`src/rtl/instruction_fetch.sv`:
```
// instruction_fetch
//   Fetch stage sitting after the PC register. Issues one single-beat read
//   on the instruction bus per fetchStart, holds the returned word with its
//   PC until decode accepts it. At most one transaction is outstanding.
//   Handles flush of in-flight fetches (draining a bus response that is
//   still owed), misaligned-address faults and a bus-response timeout.
//
// Ports
//   clk, reset          clock (rising edge), async active-low reset
//   fetchStart, nextPC  one-cycle fetch request and its address
//   flush               discard current fetch
//   busAddress, busRead address phase (out); busReady accepts it
//   busDataValid,busData read data phase
//   instruction, instructionPC, instructionValid / instructionAccept
//                       fetched word handshake to decode
//   fetchBusy           state != IDLE
//   fetchFault,faultCode sticky fault: 01 misaligned, 10 timeout
module instruction_fetch #(
    parameter int TIMEOUT_CYCLES = 255
) (
    input  logic        clk,
    input  logic        reset,
    input  logic        fetchStart,
    input  logic [31:0] nextPC,
    input  logic        flush,
    output logic [31:0] busAddress,
    output logic        busRead,
    input  logic        busReady,
    input  logic        busDataValid,
    input  logic [31:0] busData,
    output logic [31:0] instruction,
    output logic [31:0] instructionPC,
    output logic        instructionValid,
    input  logic        instructionAccept,
    output logic        fetchBusy,
    output logic        fetchFault,
    output logic [1:0]  faultCode
);

    localparam int TW = $clog2(TIMEOUT_CYCLES + 1);
    localparam logic [TW-1:0] TMAX = TW'(TIMEOUT_CYCLES);

    localparam logic [1:0] FAULT_NONE      = 2'b00;
    localparam logic [1:0] FAULT_MISALIGN  = 2'b01;
    localparam logic [1:0] FAULT_TIMEOUT   = 2'b10;

    typedef enum logic [2:0] {
        IDLE,
        REQUEST,
        WAIT_DATA,
        HOLD,
        DRAIN
    } state_t;

    state_t        state, state_nxt;
    logic [TW-1:0] timer, timer_nxt;
    logic [31:0]   addr_nxt, instr_nxt, ipc_nxt;
    logic [1:0]    code_nxt;
    logic          do_start;

    always_comb begin
        state_nxt = state;
        timer_nxt = timer;
        addr_nxt  = busAddress;
        instr_nxt = instruction;
        ipc_nxt   = instructionPC;
        code_nxt  = faultCode;
        do_start  = 1'b0;

        case (state)
            IDLE: begin
                // flush drops a same-cycle start
                do_start = fetchStart && !flush;
            end
            REQUEST: begin
                if (busReady) begin
                    timer_nxt = '0;
                    // address already accepted: the response must be drained
                    state_nxt = flush ? DRAIN : WAIT_DATA;
                end else if (flush) begin
                    state_nxt = IDLE;
                end
            end
            WAIT_DATA: begin
                if (busDataValid) begin
                    if (flush) begin
                        state_nxt = IDLE;
                    end else begin
                        instr_nxt = busData;
                        ipc_nxt   = busAddress;
                        state_nxt = HOLD;
                    end
                end else if (flush) begin
                    // timer keeps running: the bus still owes this response
                    state_nxt = DRAIN;
                    if (timer != TMAX) timer_nxt = timer + TW'(1);
                end else if (timer == TMAX) begin
                    code_nxt  = FAULT_TIMEOUT;
                    state_nxt = IDLE;
                end else begin
                    timer_nxt = timer + TW'(1);
                end
            end
            DRAIN: begin
                if (busDataValid) begin
                    state_nxt = IDLE;
                end else if (timer == TMAX) begin
                    code_nxt  = FAULT_TIMEOUT;
                    state_nxt = IDLE;
                end else begin
                    timer_nxt = timer + TW'(1);
                end
            end
            HOLD: begin
                if (flush) begin
                    state_nxt = IDLE;
                end else if (instructionAccept) begin
                    state_nxt = IDLE;
                    // back-to-back start skips the idle bubble
                    do_start  = fetchStart;
                end
            end
            default: state_nxt = IDLE;
        endcase

        if (do_start) begin
            if (nextPC[1:0] != 2'b00) begin
                code_nxt  = FAULT_MISALIGN;
                state_nxt = IDLE;
            end else begin
                code_nxt  = FAULT_NONE;
                addr_nxt  = nextPC;
                state_nxt = REQUEST;
            end
        end
    end

    // Outputs are registered from next-state so they line up with the state.
    always_ff @(posedge clk or negedge reset) begin
        if (!reset) begin
            state            <= IDLE;
            timer            <= '0;
            busAddress       <= '0;
            busRead          <= 1'b0;
            instruction      <= '0;
            instructionPC    <= '0;
            instructionValid <= 1'b0;
            fetchBusy        <= 1'b0;
            fetchFault       <= 1'b0;
            faultCode        <= FAULT_NONE;
        end else begin
            state            <= state_nxt;
            timer            <= timer_nxt;
            busAddress       <= addr_nxt;
            busRead          <= (state_nxt == REQUEST);
            instruction      <= instr_nxt;
            instructionPC    <= ipc_nxt;
            instructionValid <= (state_nxt == HOLD);
            fetchBusy        <= (state_nxt != IDLE);
            fetchFault       <= (code_nxt != FAULT_NONE);
            faultCode        <= code_nxt;
        end
    end

endmodule

```
`config.mk`:
```
export PLATFORM = asap7
export DESIGN_NAME = instruction_fetch
export DESIGN_NICKNAME = d
export VERILOG_FILES = /design/src/rtl/instruction_fetch.sv
export SDC_FILE = /design/constraint.sdc
export NUM_CORES = 1
export LEC_CHECK = 0
export BUFFER_PORTS_ARGS = -buffer_cell BUFx4_ASAP7_75t_R
export CORE_MARGIN = 1
export CORE_UTILIZATION = 50
export CORNER = TC
export CTS_BUF_LIST = BUFx8_ASAP7_75t_R
export DETAILED_ROUTE_END_ITERATION = 8
export PLACE_DENSITY_LB_ADDON = 0.15
export SLEW_MARGIN = 20
export SYNTH_ARGS = -nofsm -noshare
export SYNTH_HDL_FRONTEND = slang
export SYNTH_SLANG_ARGS = --single-unit
```
`constraint.sdc`:
```
# times in ps, capacitances in fF
create_clock -name clk -period 475 [get_ports clk]
set_input_delay 95 -clock clk [delete_from_list [all_inputs] [get_ports clk]]
set_output_delay 95 -clock clk [all_outputs]
set_load 5 [all_outputs]
```
==> reports/metrics.yaml <==
ys_warn_count: 1
htree_levels: 4
ys.flop_type: "DFFASRHQNx1"
setup_viol: 0
arrival_ps: 385
die_w_um: 14.29
power_mw: 1.141
dr_total_vias: 5366
cts.sinks: 113
netlist_area_um2: 75.57
wl_m2_um: 579
maxSlewHeadroom_pct: 45.06
synthCells: 512
hold_violations: 0
antenna_left: 0
finalNetCount: 866
yosysMostFrequentCell: "DFFASRHQNx1"
viasPerCell: 5.976
gp_congestion: 0.5537
syn_to_final_growth_pct: 36.29
cts_root_buf: "BUFx8"
wl_m4_um: 175
ys_async_sr_fraction_pct: 100.0
fmax_mhz: 2912
netlist.area_leader.share_pct: 56.69
dp_cells: 864
clock_skew_ps: 3.770
drc: 0
fin_tns_setup_ps: 0
power_density_nw_per_um2: 11070
stdcell_count: 898
design_area_um2: 103.0
grt_use_m3_pct: 17.31
use_m2_pct: 21.08
hp-class: "input port to asynchronous set/reset pin"
layout_min_cycle_time_ps: 343.4
cp_max_fo: 64
period_share_pct: 72.29
clk_latency_ps: 61
ctsHoldBuffers: 0
slew_violations: 0
top_usage_layer: "M2"
holdWs_ps: 30.78
path_class: "flop to flop"
yosysUniqueCellTypes: 32
cts.clk_slew.worst_paths_ps: 15
synth_area_leader_cell: "DFFASRHQNx1"
seq_area_frac_synth_pct: 56.69
cts_made_buffers: 17
die_h_um: 14.29
grt_start_max_net_pins: 90
synth.area.top_cells: "DFFASRHQNx1 57%, AO21x1 7.5%, INVx1 6.2%"
postCtsSetupBuffers: 0
rsz0062_at_grt: "no"
place_hpwl_um: 1159
diodes: 0
grt_pass1_wl_um: 2515
postCtsResizedCells: 0
routed_wl_um: 1576
pin_count: 173
ir_worst_vdd_mv: 2.513
wl_m3_um: 720
startpoint_type: "flop"
drive_gt1_share_pct: 36.51
fin_ws_ps: 131.6
critPathCaptureType: "flop"
io_buffers: 172
grt_pass1_vias: 5134
tightest_slew_ps: 175.8
worstPathRequired_ps: 517
drt_iter0_markers: 117
core_region_area_um2: 148.9
fin_util_pct: 69.15
cts_buffer_depth: 2
grtUsagem4_pct: 4.321
status: "complete, no violations"
post_drt_wl_per_cell_um: 1.755
synth-seq-cells: 113
dieArea_um2: 204.3
drv_cap: 0
dp_slack_ps: 140.5
grt-ovfl-total: 0
dpl-instance-area_um2: 98.05
start_util_pct: 50.74
syn_avg_cell_area_um2: 0.1476
grt_use_total_pct: 9.544
drt_pass1_iterations: 3
power_leakage_nw: 78.78
rows: 45
cts_tree: "built"
synth_common_cells: "113 x DFFASRHQNx1, 107 x INVx1, 65 x AO21x1"
-- power by group --
group          switching [mW]  internal, mW
combinational           0.248         0.236
sequential             0.0537         0.352
clock                   0.113         0.137
total                   0.415         0.725
-- placed cells by master, fill, tap and decap left out, types with 4 or more instances in the layout --
master and n:
AND2x2 35, AND3x1 4, AO21x1 65, AOI21x1 6, BUFx4 172, BUFx8 18, DFFASRHQNx1 113, INVx1 111
INVx3 5, NAND2x1 38, NOR2x1 40, OA21x2 42, OR2x2 4, OR3x1 6, TIEHIx1 113
-- state kept, by name, indices dropped and copies added (netlist names) --
register,cells
faultCode,2
fetchBusy,1
fetchFault,1
timer,8
instructionValid,1
instruction,32
state,3
instructionPC,32
busAddress,32
busRead,1
-- layout make-up --
class / count / area, um2
clock inverters: 14 / 0.9185
fillers: 794 / 45.94
multi-input cells: 263 / 24.80
flip-flops and latches: 113 / 42.84
clock buffers: 18 / 3.149
tie cells: 113 / 4.943
inverters: 108 / 4.739
repair buffers: 179 / 18.98
well taps: 90 / 2.624
-- cells by family (layout without fill, tap and decap cells) --
family | Yosys count | after routing | share of synthesized area (%)
AND/OR/NAND/NOR | 139 | 139 | 16.82
buffers and inverters | 135 | 319 | 10.44
AO/OA/AOI/OAI | 123 | 123 | 15.78
flip-flops | 113 | 113 | 56.69
other | 1 | 113 | 0.05788
XOR/XNOR | 1 | 1 | 0.2122
-- critical path, cell delays in order (launching register included) --
cell	delay, ps
DFFASRHQNx1	100
AND2x4	41
AO21x2	30
AND4x1	26
BUFx6f	31
NOR2x1	25
AO21x1	22
-- final timing paths --
| path | start | endpoint | slack [ps] | cells after the start |
|---|---|---|---|---|
| worst min register to register | busAddress[0]$_DFFE_PN0P_ | busAddress[0]$_DFFE_PN0P_ | 61 | 1 |
| worst max-delay path | state[0]$_DFF_PN0_ | busAddress[10]$_DFFE_PN0P_ | 132 | 6 |
| worst min-delay path | reset | instructionPC[10]$_DFFE_PN0P_ | 31 | 1 |
| max in group asynchronous | reset | busAddress[13]$_DFFE_PN0P_ | 293 | 4 |
| min in group clk | busAddress[0]$_DFFE_PN0P_ | busAddress[0]$_DFFE_PN0P_ | 61 | 1 |
| worst max register to register | state[0]$_DFF_PN0_ | busAddress[10]$_DFFE_PN0P_ | 132 | 6 |
-- per-layer routing --
| layer | up-vias | share of wire [%] |
|---|---|---|
| M1 | 2021 | - |
| M2 | 2859 | 37 |
| M3 | 381 | 46 |
| M4 | 105 | 11 |
| M5 | 0 | 6.3 |
| M6 | 0 | 0 |
| M7 | - | 0 |
Power figures use the tool's default switching activity.
